**src/rtl/cic_decim_ctrl.sv**
```systemverilog
// Sequencer for the CIC decimation datapath.
// Accepts samples on a valid/ready handshake, drives the filter input and
// clock enable, follows each block's result through a tag pipe that advances
// with the filter, and stores the decimated results in a small output FIFO.
// Credit-based admission ensures that the FIFO cannot overflow.
// Optional feature macro: CIC_CTRL_STATS_EN adds the out_cnt and stall_cnt ports.
module cic_decim_ctrl #(
    parameter int WIDTH      = 8,
    parameter int RATE       = 4,
    parameter int LATENCY    = 5,
    parameter int DISCARD    = 1,
    parameter int FIFO_DEPTH = 4
) (
    input  logic             clk,
    input  logic             rstn,
    input  logic             start,
    input  logic             stop,
    input  logic             s_valid,
    output logic             s_ready,
    input  logic [WIDTH-1:0] s_data,
    output logic             f_clr,
    output logic             f_en,
    output logic [WIDTH-1:0] f_in,
    input  logic [WIDTH-1:0] f_out,
    output logic             m_valid,
    input  logic             m_ready,
    output logic [WIDTH-1:0] m_data,
`ifdef CIC_CTRL_STATS_EN
    output logic [15:0]      out_cnt,
    output logic [15:0]      stall_cnt,
`endif
    output logic             busy
);
    localparam int PW = $clog2(RATE);
    localparam int AW = $clog2(FIFO_DEPTH);
    localparam int CW = $clog2(FIFO_DEPTH + LATENCY + 1) + 1;
    localparam int DW = $clog2(DISCARD + 2);

    typedef enum logic [1:0] {IDLE, RUN, DRAIN} state_t;

    state_t           state, state_nx;
    logic [PW-1:0]    phase;
    logic [LATENCY-1:0] tag_pipe;
    logic [CW-1:0]    inflight, fifo_cnt, used;
    logic [DW-1:0]    disc_cnt;
    logic [WIDTH-1:0] mem [FIFO_DEPTH];
    logic [AW-1:0]    wr_ptr, rd_ptr;
    logic             last_phase, credit_ok, accept, inject, tag_exit, push, pop, go;

    assign last_phase = (phase == PW'(RATE - 1));
    assign used       = fifo_cnt + inflight;
    // A pop in the current cycle is ignored here, so this check is conservative.
    assign credit_ok  = (used < CW'(FIFO_DEPTH));
    assign accept     = s_valid & s_ready;
    assign inject     = accept & last_phase;
    assign tag_exit   = f_en & tag_pipe[LATENCY-1];
    assign push       = tag_exit & (disc_cnt == '0);
    assign pop        = m_valid & m_ready;
    assign go         = (state == IDLE) & start;
    assign m_valid    = (fifo_cnt != '0);
    assign m_data     = m_valid ? mem[rd_ptr] : '0;
    assign busy       = (state != IDLE);

    // Next-state logic and filter/handshake controls
    always_comb begin
        state_nx = state;
        s_ready  = 1'b0;
        f_en     = 1'b0;
        f_in     = '0;
        f_clr    = 1'b0;
        case (state)
            IDLE: begin
                if (start) begin
                    state_nx = RUN;
                    f_clr    = 1'b1;
                end
            end
            RUN: begin
                s_ready = credit_ok | ~last_phase;
                if (s_valid & s_ready) begin
                    f_en = 1'b1;
                    f_in = s_data;
                end
                if (stop) state_nx = DRAIN;
            end
            DRAIN: begin
                // Every in-flight tag already holds a reserved FIFO slot, because it
                // was admitted only with credit. Flushing therefore needs no new
                // credit. Waiting for spare credit would deadlock when reservations
                // fill the FIFO.
                if (inflight == '0)
                    state_nx = IDLE;
                else if (used <= CW'(FIFO_DEPTH))
                    f_en = 1'b1;
            end
            default: state_nx = IDLE;
        endcase
    end

    // State register
    always_ff @(posedge clk or negedge rstn) begin
        if (!rstn) state <= IDLE;
        else       state <= state_nx;
    end

    // Decimation phase. On stop the phase is cleared, so a partial block is dropped.
    always_ff @(posedge clk or negedge rstn) begin
        if (!rstn)                          phase <= '0;
        else if (go)                        phase <= '0;
        else if (state == RUN && stop)      phase <= '0;
        else if (accept)                    phase <= phase + 1'b1;
    end

    // Tag pipe advances with filter enables. Latency is counted in enables, not in clocks.
    always_ff @(posedge clk or negedge rstn) begin
        if (!rstn) begin
            tag_pipe <= '0;
            inflight <= '0;
        end else if (go) begin
            tag_pipe <= '0;
            inflight <= '0;
        end else begin
            if (f_en) tag_pipe <= {tag_pipe[LATENCY-2:0], inject};
            inflight <= inflight + CW'(inject) - CW'(tag_exit);
        end
    end

    // Transient discard counter, reloaded on each start
    always_ff @(posedge clk or negedge rstn) begin
        if (!rstn)                             disc_cnt <= '0;
        else if (go)                           disc_cnt <= DW'(DISCARD);
        else if (tag_exit && disc_cnt != '0)   disc_cnt <= disc_cnt - 1'b1;
    end

    // FIFO pointers and occupancy. The FIFO keeps draining after the run ends.
    always_ff @(posedge clk or negedge rstn) begin
        if (!rstn) begin
            wr_ptr   <= '0;
            rd_ptr   <= '0;
            fifo_cnt <= '0;
        end else begin
            if (push) wr_ptr <= wr_ptr + 1'b1;
            if (pop)  rd_ptr <= rd_ptr + 1'b1;
            fifo_cnt <= fifo_cnt + CW'(push) - CW'(pop);
        end
    end

    // FIFO storage
    always_ff @(posedge clk) begin
        if (push) mem[wr_ptr] <= f_out;
    end

`ifdef CIC_CTRL_STATS_EN
    // Saturating statistics counters, cleared on reset and on each start
    always_ff @(posedge clk or negedge rstn) begin
        if (!rstn) begin
            out_cnt   <= '0;
            stall_cnt <= '0;
        end else if (go) begin
            out_cnt   <= '0;
            stall_cnt <= '0;
        end else begin
            if (pop && out_cnt != 16'hFFFF) out_cnt <= out_cnt + 1'b1;
            if (state == RUN && s_valid && !s_ready && stall_cnt != 16'hFFFF)
                stall_cnt <= stall_cnt + 1'b1;
        end
    end
`endif
endmodule

```
**config.mk**
```make
export PLATFORM = ihp-sg13g2
export DESIGN_NAME = cic_decim_ctrl
export DESIGN_NICKNAME = d
export VERILOG_FILES = /design/src/rtl/cic_decim_ctrl.sv
export SDC_FILE = /design/constraint.sdc
export NUM_CORES = 1
export LEC_CHECK = 0
export ABC_AREA = 0
export ABC_CLOCK_PERIOD_IN_PS = 3750
export BUFFER_PORTS_ARGS = -buffer_cell sg13g2_buf_2
export CORE_AREA = 20 20 118 121
export CTS_BUF_LIST = sg13g2_buf_4 sg13g2_buf_8 sg13g2_buf_16
export CTS_CLUSTER_DIAMETER = 60
export DETAILED_ROUTE_END_ITERATION = 10
export DIE_AREA = 0 0 138 141
export HOLD_SLACK_MARGIN = 0.15
export PLACE_DENSITY_LB_ADDON = 0.05
export SETUP_SLACK_MARGIN = 0.3
export SKIP_LAST_GASP = 1
export SLEW_MARGIN = 25
export SYNTH_ARGS = -nofsm -noshare
export SYNTH_HDL_FRONTEND = slang
export SYNTH_SLANG_ARGS = --single-unit
```
**constraint.sdc**
```tcl
create_clock -name clk -period 3.75 [get_ports clk]
set_clock_uncertainty 0.15 [all_clocks]
set_input_delay 0.5625 -clock clk [delete_from_list [all_inputs] [get_ports clk]]
set_output_delay 0.5625 -clock clk [all_outputs]
set_load 0.02 [all_outputs]
```
==> run summary, run 1 <==
CORE AREA - 0.00958 mm^2
Unique masters post-synth - 32
vias in the first global route - 2645
hold path start - tag_pipe[2]
largest net degree at the start of global routing - 17
# Taps - 0
DP Area - 0.00645 mm^2
antenna cells - 0
failing checks - max-fanout violations
fmax - 345 MHz
CP max stage delay - 0.40 ns
Synth Register Bits - 57
R2R cell count - 7
prevailing post-synth register cell - dfrbpq_1
Synth Warn # - 1
synthesized area - 0.00587 mm^2
register area - 0.00279 mm^2
hpwl dp - 7.75 mm
Die H - 141 um
Metal3 Use GR - 10.9%
total track usage - 7.71%
total routed wirelength - 10.4 mm
setup slack, reg-to-reg - 1.16 ns
Starting Density - 61.3%
First DRT Iteration DRCs - 252
Ports - 43
Root Buffer - buf_4
Die ar. - 0.0195 mm^2
fill cell count - 385
routed vias/inst - 6.08
slew at the pin closest to its max-slew limit - 0.529 ns
TritonCTS clock tree - done
post-route cell area - 0.00730 mm^2
Final Setup Violations - 0
CTS Buf Count - 17
Port Buf Inserts - 42
Layout Cells excl Fill - 424
final core utilization - 76.2%
startpoint types - register
Hold WC Path Type - reg2reg
WL per Instance - 24.5 um
post-route ant nets - 0
status - complete, but fails checks
register area share after synthesis - 47.6%
CP Capture Type - output pin
CP Data Required Time - 3.04 ns
gr ovfl total - 0
normalized max-slew margin - 78.9%
Sum Neg Setup Slack - 0 ns
grt peak-use layer - Metal2
GR Layer Usage Metal2 - 21.3%
Die X - 138 um
Max-Cap Viols - 0
H-Tree Depth - 4
Hold EP - tag_pipe[3]
min Tclk post-route - 2.90 ns
cells along the critical path - nand3_1 > a21o_1 > xnor2_1 > a221oi_1 > nor2_1 > buf_2
top cell type's share of synthesized area - 47.6%
crit share post-route - 77.3%
GR Util Metal4 - 0%
hold path cells - 2
RR Startpoint - inflight[0]
Yosys top cell by area - dfrbpq_1
Crit Path Max Fanout - 8
Longest Clk Path Bufs - 2
top cells by count, synth - dfrbpq_1 (57), mux2_1 (41), nor2_1 (29)
GP Congestion - 0.499
max-fanout violation count - 1
drt drc - 0
final hold vios - 0
worst endpoint data arrival time - 2.19 ns
Synth area leaders - dfrbpq_1 (48%), mux2_1 (13%), mux4_1 (5.2%)
pre-CTS WS - 1.20 ns
most frequent cell after synthesis - dfrbpq_1
initial antenna violation count - 0
Cells after DPL - 396
Leakage - 0.198 uW
area taken by multi-input logic gates - 0.00285 mm^2
clock sink count - 57
Peak VDD IR - 0.00334 V
setup ws final - 0.850 ns
Clock Latency Late Sink - 0.45 ns
Slowest cell on crit path - a221oi_1
Worst-path clk slew - 0.03 ns
Final Slew Violations - 0
RSZ-0062 raised after global routing - no
share of cells above drive strength 1 - 15.1%
row cnt - 26
post-layout net count - 441
Vias - 2578
drt pass-1 iters - 4
Area Overhead vs Synth - 24.4%
power per cell area - 304 mW/mm^2
Syn Inst Count - 322
average size of a mapped cell - 18.2 um^2
RR Endpoint - mem[2][2]
CP Class - reg2out
first-pass GRT wire length - 16.7 mm
-- per-layer routing --
layer / wire length (um) / vias to the layer above
Metal3: 4230 / 52
Metal4: 357 / 0
Metal1: - / 1365
Metal2: 5780 / 1161
Metal5: 0 / -
-- critical path: cells and delay by family (launching register included) --
family,cells,cell delay (ns)
buffers and inverters,1,0.15
flip-flops,1,0.28
AND/OR/NAND/NOR,2,0.52
AO/OA/AOI/OAI,2,0.65
XOR/XNOR,1,0.13
-- power by group --
| group | internal (uW) | total (uW) | switching (uW) |
|---|---|---|---|
| registers | 882 | 919 | 37.3 |
| logic | 205 | 409 | 204 |
| clock network | 656 | 887 | 231 |
-- worst max path at each step --
stage	start	end	slack, ns
final	inflight[0]	f_en	0.85
after global routing	inflight[0]	f_en	0.64
after CTS	inflight[0]	f_en	0.83
after detailed placement	inflight[0]	mem[2][4]	1.20
after global placement	inflight[3]	mem[1][3]	1.29
after floorplan	inflight[0]	f_in[0]	1.74
-- stage by stage --
stage / power, uW / hold slack, ns
floorplan: 1240 / 0.116
global placement: 1320 / 0.128
detailed placement: 1330 / 0.138
CTS: 2230 / 0.150
global route: 2300 / 0.153
finish: 2210 / 0.147
-- cells in the final DEF (no fill, tap or decap), types with 8 or more instances in the layout --
| cell type | instances |
|---|---|
| dfrbpq_1 | 57 |
| o21ai_1 | 12 |
| nand2_1 | 20 |
| nor2_1 | 29 |
| mux2_1 | 41 |
| and2_1 | 22 |
| buf_16 | 16 |
| nand3_1 | 18 |
| mux4_1 | 8 |
| a21o_1 | 10 |
| buf_1 | 18 |
| inv_1 | 19 |
| xnor2_1 | 8 |
| a21oi_1 | 17 |
| buf_2 | 42 |
| tiehi | 32 |
-- timing repair --
item	CTS	global route
hold buffers	3	1
setup buffers	0	0
endpoints found under the hold margin	3	2
resized for setup	0	0
-- cells by family (layout without fill, tap and decap cells) --
family                 count (synthesis)  in the layout  share of synthesized area, %
XOR/XNOR                              11             11                          2.72
buffers and inverters                 29            100                          3.68
AO/OA/AOI/OAI                         49             49                          9.00
multiplexers                          49             49                          17.9
flip-flops                            57             57                          47.6
other                                  1             32                         0.124
AND/OR/NAND/NOR                      126            126                          19.0
-- sequential cells by signal, indices dropped and copies added, names as in the netlist --
signal and count:
disc_cnt 2, fifo_cnt 5, inflight 5, mem 32, phase 2, rd_ptr 2, state 2, tag_pipe 5
wr_ptr 2
-- cell type report --
cell class	instances	share of cell area, %
Clock inverter	7	0.522
Clock buffer	17	10.1
Multi-Input combinational cell	235	39.1
Timing Repair Buffer	64	7.91
Inverter	12	0.895
Sequential cell	57	38.3
Tie cell	32	3.18
(Power assumes the default switching activity.)
==> inputs of run 2 (changes only) <==
Settings changed: ABC_AREA 0 to 1, ABC_CLOCK_PERIOD_IN_PS 3750 to 2400, CORE_AREA 20 20 118 121 to 20 20 123 126, DIE_AREA 0 0 138 141 to 0 0 143 146.
Clock period 3.75 ns to 2.4 ns, I/O delays scaled along.
==> run 2 against run 1 <==
- the run still ends with max-fanout violations unresolved
- synthesized cell count rose by 11%
- register-to-register slack got worse by 0.96 ns
- flip-flop and latch count did not move
- sequential share of layout area fell by 2.8 points
- via count rose by 11%
- clock power rose by 57%
- count of clock-buffer cells in the layout did not move
- wire length rose by 6.9%
- worst hold slack barely moved
- critical endpoint unchanged
- largest power group unchanged
==> run summary, run 2 <==
Area Overhead vs Synth - 47.3%
Leakage - 0.230 uW
first-pass GRT wire length - 17.1 mm
CTS Buf Count - 17
Starting Density - 51.2%
Vias - 2861
share of cells above drive strength 1 - 22.8%
power per cell area - 476 mW/mm^2
total power - 3770 uW
synthesized area - 0.00537 mm^2
clock share of power - 37.0%
Synth Register Bits - 57
Clock Latency Late Sink - 0.45 ns
Longest Clk Path Bufs - 2
Comb pwr share - 24.5%
initial antenna violation count - 0
startpoint types - register
vias in the first global route - 2822
normalized max-slew margin - 87.0%
H-Tree Depth - 4
cells along the critical path - nand2_2 > o21ai_1 > nand2_2 > nand3_1 > nand3_1 > nand3_1 > nand2_1 > nand3_1 > buf_4 > buf_8 > nand2_2 > buf_8
post-route ant nets - 0
RSZ-0062 raised after global routing - yes
DRT Metal2 WL - 6.49 mm
antenna cells - 0
highest-count cells in the layout ignoring fill and taps - o21ai_1 (56), dfrbpq_1 (51), buf_2 (51), nand2_1 (50), inv_1 (47)
switching pwr - 939 uW
drt drc - 0
Die H - 146 um
final hold vios - 0
CP max stage delay - 0.19 ns
Yosys top cell by area - dfrbpq_1
prevailing post-synth register cell - dfrbpq_1
CP top delay family - simple AND/OR/NAND/NOR gates
Port Buf Inserts - 42
GP Congestion - 0.493
final core utilization - 75.5%
most used cell, CP - nand3_1
total track usage - 7.28%
Hold WC Path Type - reg2reg
cell internal pwr - 2830 uW
Unique masters post-synth - 24
Synth Warn # - 1
Synth area leaders - dfrbpq_1 (52%), o21ai_1 (9.5%), nand2_1 (7.6%)
drt pass-1 iters - 4
switch share - 24.9%
Die ar. - 0.0209 mm^2
post-layout net count - 552
Peak VDD IR - 0.00816 V
CP Capture Type - output pin
Max-Cap Viols - 0
Ports - 43
CP Data Required Time - 1.89 ns
Syn Inst Count - 358
clock sink count - 57
fmax - 453 MHz
TritonCTS clock tree - done
slew at the pin closest to its max-slew limit - 0.326 ns
Die X - 143 um
max reg flops - 32
Metal4 routed WL - 435 um
total routed wirelength - 11.1 mm
gr ovfl total - 0
Sum Neg Setup Slack - 0 ns
top cells by count, synth - dfrbpq_1 (57), nand2_1 (56), o21ai_1 (56)
Root Buffer - buf_4
Final Setup Violations - 0
status - complete, but fails checks
Buf/Inv on CP - 3
Largest Register - mem
pre-CTS WS - 0.151 ns
top cell type's share of synthesized area - 52.0%
min Tclk post-route - 2.21 ns
CORE AREA - 0.0105 mm^2
CP Class - reg2out
hpwl dp - 7.40 mm
Flop pwr share - 38.6%
post-route cell area - 0.00791 mm^2
max-fanout violation count - 1
# Taps - 0
Worst-path clk slew - 0.03 ns
crit share post-route - 92.0%
WL per Instance - 20.7 um
Final Slew Violations - 0
Slowest cell on crit path - dfrbpq_2
most frequent cell after synthesis - dfrbpq_1
routed vias/inst - 5.35
setup ws final - 0.191 ns
First DRT Iteration DRCs - 128
Metal3 WL post-DR - 4.13 mm
average size of a mapped cell - 15.0 um^2
register area share after synthesis - 52.0%
failing checks - max-fanout violations
DP Area - 0.00600 mm^2
row cnt - 27
worst endpoint data arrival time - 1.70 ns
Crit Path Max Fanout - 5
largest net degree at the start of global routing - 17
commonest non-fill, non-tap cell in the layout - o21ai_1
==> run 2: cell types whose count changed after synthesis, moves of 17 or more <==
cell,delta
nand2_1,+36
nor2_1,-17
o21ai_1,+44
and2_1,-21
mux2_1,-41
inv_1,+30
==> run 2: metrics by stage <==
| step | cells | hold slack, ns |
|---|---|---|
| final | 535 | 0.147 |
| after global routing | 535 | 0.168 |
| after CTS | 516 | 0.151 |
| after detailed placement | 440 | 0.129 |
| after global placement | 440 | 0.126 |
| after floorplan | 389 | 0.115 |
==> run 2: worst reg2reg max path, stage delays in order (launching register included) <==
cell	delay, ns
dfrbpq_2	0.19
nand2_2	0.05
o21ai_1	0.15
nand2_2	0.08
nand3_1	0.07
nand3_1	0.10
nand3_1	0.07
nand2_1	0.07
nand3_1	0.05
buf_4	0.11
buf_8	0.07
nand2_2	0.11
buf_1	0.10
nand3_1	0.06
nand2b_2	0.11
a21oi_2	0.13
buf_2	0.11
nand2_2	0.06
nand2_2	0.05
nand2_2	0.06
nand2_2	0.04
nand2_1	0.05
nand2_1	0.03
==> run 2: routing by layer <==
layer   part of all wire (%)  up-vias  GRT usage (%)
Metal3                    37       55           10.1
Metal2                    59     1275           20.0
Metal1                     -     1528              -
Metal4                   3.9        3         0.0437
Metal5                  0.23        -              0
==> run 2: power by group through the flow <==
stage	Sequential (uW)	Clock, uW	Combinational [uW]
2_1_floorplan	1460	0	526
3_3_place_gp	1470	0	752
3_5_place_dp	1470	0	764
4_1_cts	1450	1410	858
5_1_grt	1460	1450	1020
6_report	1450	1390	922
==> run 2: cells by family (layout without fill, tap and decap cells) <==
| group | after synthesis | after routing | synth area share, % |
|---|---|---|---|
| other | 1 | 32 | 0.135 |
| flip-flops | 57 | 57 | 52.0 |
| buffers and inverters | 56 | 202 | 6.96 |
| AND/OR/NAND/NOR | 153 | 153 | 24.3 |
| XOR/XNOR | 11 | 11 | 2.97 |
| AO/OA/AOI/OAI | 80 | 80 | 13.6 |
==> run 2: worst paths after layout <==
kind,from,to,slack [ns],depth (start not counted)
worst max register to register,fifo_cnt[0],fifo_cnt[4],0.20,22
worst min-delay path,mem[0][4],mem[0][4],0.15,2
worst max-delay path,fifo_cnt[0],f_en,0.19,12
worst min register to register,mem[0][4],mem[0][4],0.15,2
max in group asynchronous,rstn,wr_ptr[1],1.43,3
min in group asynchronous,rstn,inflight[0],0.36,2
==> run 2: layout make-up <==
class                           instances  area [um^2]
Clock buffer                           17          740
Clock inverter                          7         38.1
Fill cell                             457         2570
Inverter                               43          247
Multi-Input combinational cell        244         2260
Sequential cell                        57         2800
Tie cell                               32          232
Timing Repair Buffer                  135         1590
==> run 2: what timing repair did <==
item	CTS	global route
cloned	0	0
pin swaps	5	11
hold endpoints to repair	45	0
setup buffers	14	19
setup endpoints to repair	49	60
resized for setup	8	51
hold buffers	38	0
==> inputs of run 3 (changes only) <==
Settings changed: REMOVE_ABC_BUFFERS set to 1, SLEW_MARGIN 25 to 20.
==> run 3 against run 2 <==
- the run still ends with max-fanout violations unresolved
- via count up 0.70%
- sequential share of layout area up 0.20 points
- first-iteration DRC count up 35%
- wire length up 2.7%
- total power up 1.1%
- setup slack better by 0.023 ns
- flip-flop and latch count unchanged
- critical path depth down 2
- die area unchanged
- combinational power up 3.6%
- global-route usage up 0.082 points
- cell count up 1.5%
- largest cell class unchanged
==> run summary, run 3 (synthesized netlist as in run 2, its figures left out) <==
switching pwr - 961 uW
Die ar. - 0.0209 mm^2
H-Tree Depth - 4
Final Slew Violations - 0
RR Endpoint - phase[0]
min Tclk post-route - 2.19 ns
Flop pwr share - 38.3%
drt drc - 0
Leakage - 0.235 uW
startpoint types - register
Max-Cap Viols - 0
GP Congestion - 0.565
CTS Buf Count - 17
drt pass-1 iters - 5
clock share of power - 36.7%
Largest Register - mem
hpwl dp - 7.26 mm
Peak VDD IR - 0.00706 V
post-route cell area - 0.00786 mm^2
routed vias/inst - 5.31
normalized max-slew margin - 86.8%
Die X - 143 um
slew at the pin closest to its max-slew limit - 0.332 ns
Hold WC Path Type - reg2reg
max-fanout violation count - 1
post-layout net count - 560
Sum Neg Setup Slack - 0 ns
DP Area - 0.00599 mm^2
largest net degree at the start of global routing - 17
Final Setup Violations - 0
fmax - 457 MHz
CP startpoint - fifo_cnt[4]
commonest non-fill, non-tap cell in the layout - o21ai_1
First DRT Iteration DRCs - 173
TritonCTS clock tree - done
# Taps - 0
Ports - 43
RR Startpoint - fifo_cnt[4]
total track usage - 7.37%
setup slack, reg-to-reg - 0.27 ns
max reg flops - 32
Metal3 WL post-DR - 4.97 mm
DRT Metal2 WL - 6.14 mm
CORE AREA - 0.0105 mm^2
Area Overhead vs Synth - 46.4%
status - complete, but fails checks
CP Data Required Time - 1.89 ns
highest-count cells in the layout ignoring fill and taps - o21ai_1 (56), dfrbpq_1 (52), buf_1 (51), buf_2 (48), inv_1 (47)
setup ws final - 0.214 ns
clock sink count - 57
Starting Density - 51.2%
gr ovfl total - 0
initial antenna violation count - 0
Clock Latency Late Sink - 0.46 ns
crit share post-route - 91.1%
failing checks - max-fanout violations
final core utilization - 75.0%
pre-CTS WS - 0.140 ns
cell internal pwr - 2850 uW
power per cell area - 485 mW/mm^2
Worst-path clk slew - 0.03 ns
worst endpoint data arrival time - 1.68 ns
CP Capture Type - output pin
final hold vios - 0
antenna cells - 0
WL per Instance - 21.0 um
Critical Path End - s_ready
Vias - 2881
share of cells above drive strength 1 - 21.0%
RSZ-0062 raised after global routing - yes
Port Buf Inserts - 42
vias in the first global route - 2768
row cnt - 27
Metal4 routed WL - 275 um
Die H - 146 um
switch share - 25.2%
total routed wirelength - 11.4 mm
CP Class - reg2out
Longest Clk Path Bufs - 2
Comb pwr share - 25.1%
Crit Path Max Fanout - 4
first-pass GRT wire length - 16.8 mm
Root Buffer - buf_4
R2R cell count - 19
post-route ant nets - 0
run 3: repair_timing:
action | 4_1_cts | 5_1_grt
pin swaps | 5 | 15
gates resized for setup | 7 | 44
endpoints found under the setup margin | 46 | 59
setup buffers | 12 | 35
hold buffers | 33 | 0
hold endpoints to repair | 47 | 0
run 3: per-layer routing:
metal   global-route usage [%]  vias to the layer above
Metal3                    11.8                       56
Metal4                       0                        2
Metal1                       -                     1540
Metal5                       0                        -
Metal2                    18.3                     1283
run 3: power groups by stage:
| stage | Sequential, uW | Combinational (uW) | Clock [uW] |
|---|---|---|---|
| after global placement | 1470 | 753 | 0 |
| after floorplan | 1470 | 499 | 0 |
| after detailed placement | 1470 | 754 | 0 |
| final | 1460 | 955 | 1400 |
| after CTS | 1460 | 838 | 1400 |
| after global routing | 1460 | 1050 | 1470 |
run 3: how the worst min path moves through the flow:
| stage | start | end | slack (ns) | cells past startpoint |
|---|---|---|---|---|
| global route | mem[2][5] | mem[2][5] | 0.16 | 2 |
| detailed placement | mem[0][3] | mem[0][3] | 0.13 | 2 |
| floorplan | disc_cnt[1] | disc_cnt[1] | 0.12 | 2 |
| CTS | mem[2][4] | mem[2][4] | 0.15 | 2 |
| global placement | mem[1][2] | mem[1][2] | 0.13 | 2 |
| finish | mem[0][1] | mem[0][1] | 0.15 | 2 |
run 3: through the flow:
stage	hold slack, ns	std cells	total power (uW)
2_1_floorplan	0.115	376	1970
3_3_place_gp	0.125	439	2220
3_5_place_dp	0.130	439	2230
4_1_cts	0.150	508	3700
5_1_grt	0.163	543	3980
6_report	0.146	543	3810
run 3: area by class of cell:
type | instances | area (um^2)
clock buffer | 17 | 740
clock inverter | 7 | 38.1
multi-input combinational | 244 | 2260
sequential | 57 | 2800
tie | 32 | 232
timing repair buffer | 143 | 1540
fill | 440 | 2620
inverter | 43 | 250
run 3: critical path: stages, from the launching register on:
cell      delay [ns]
dfrbpq_1        0.25
xor2_1          0.16
nand3_1         0.14
nand3_1         0.08
nand3_1         0.10
buf_1           0.08
buf_1           0.06
buf_1           0.06
buf_2           0.07
a21oi_2         0.10
buf_8           0.10
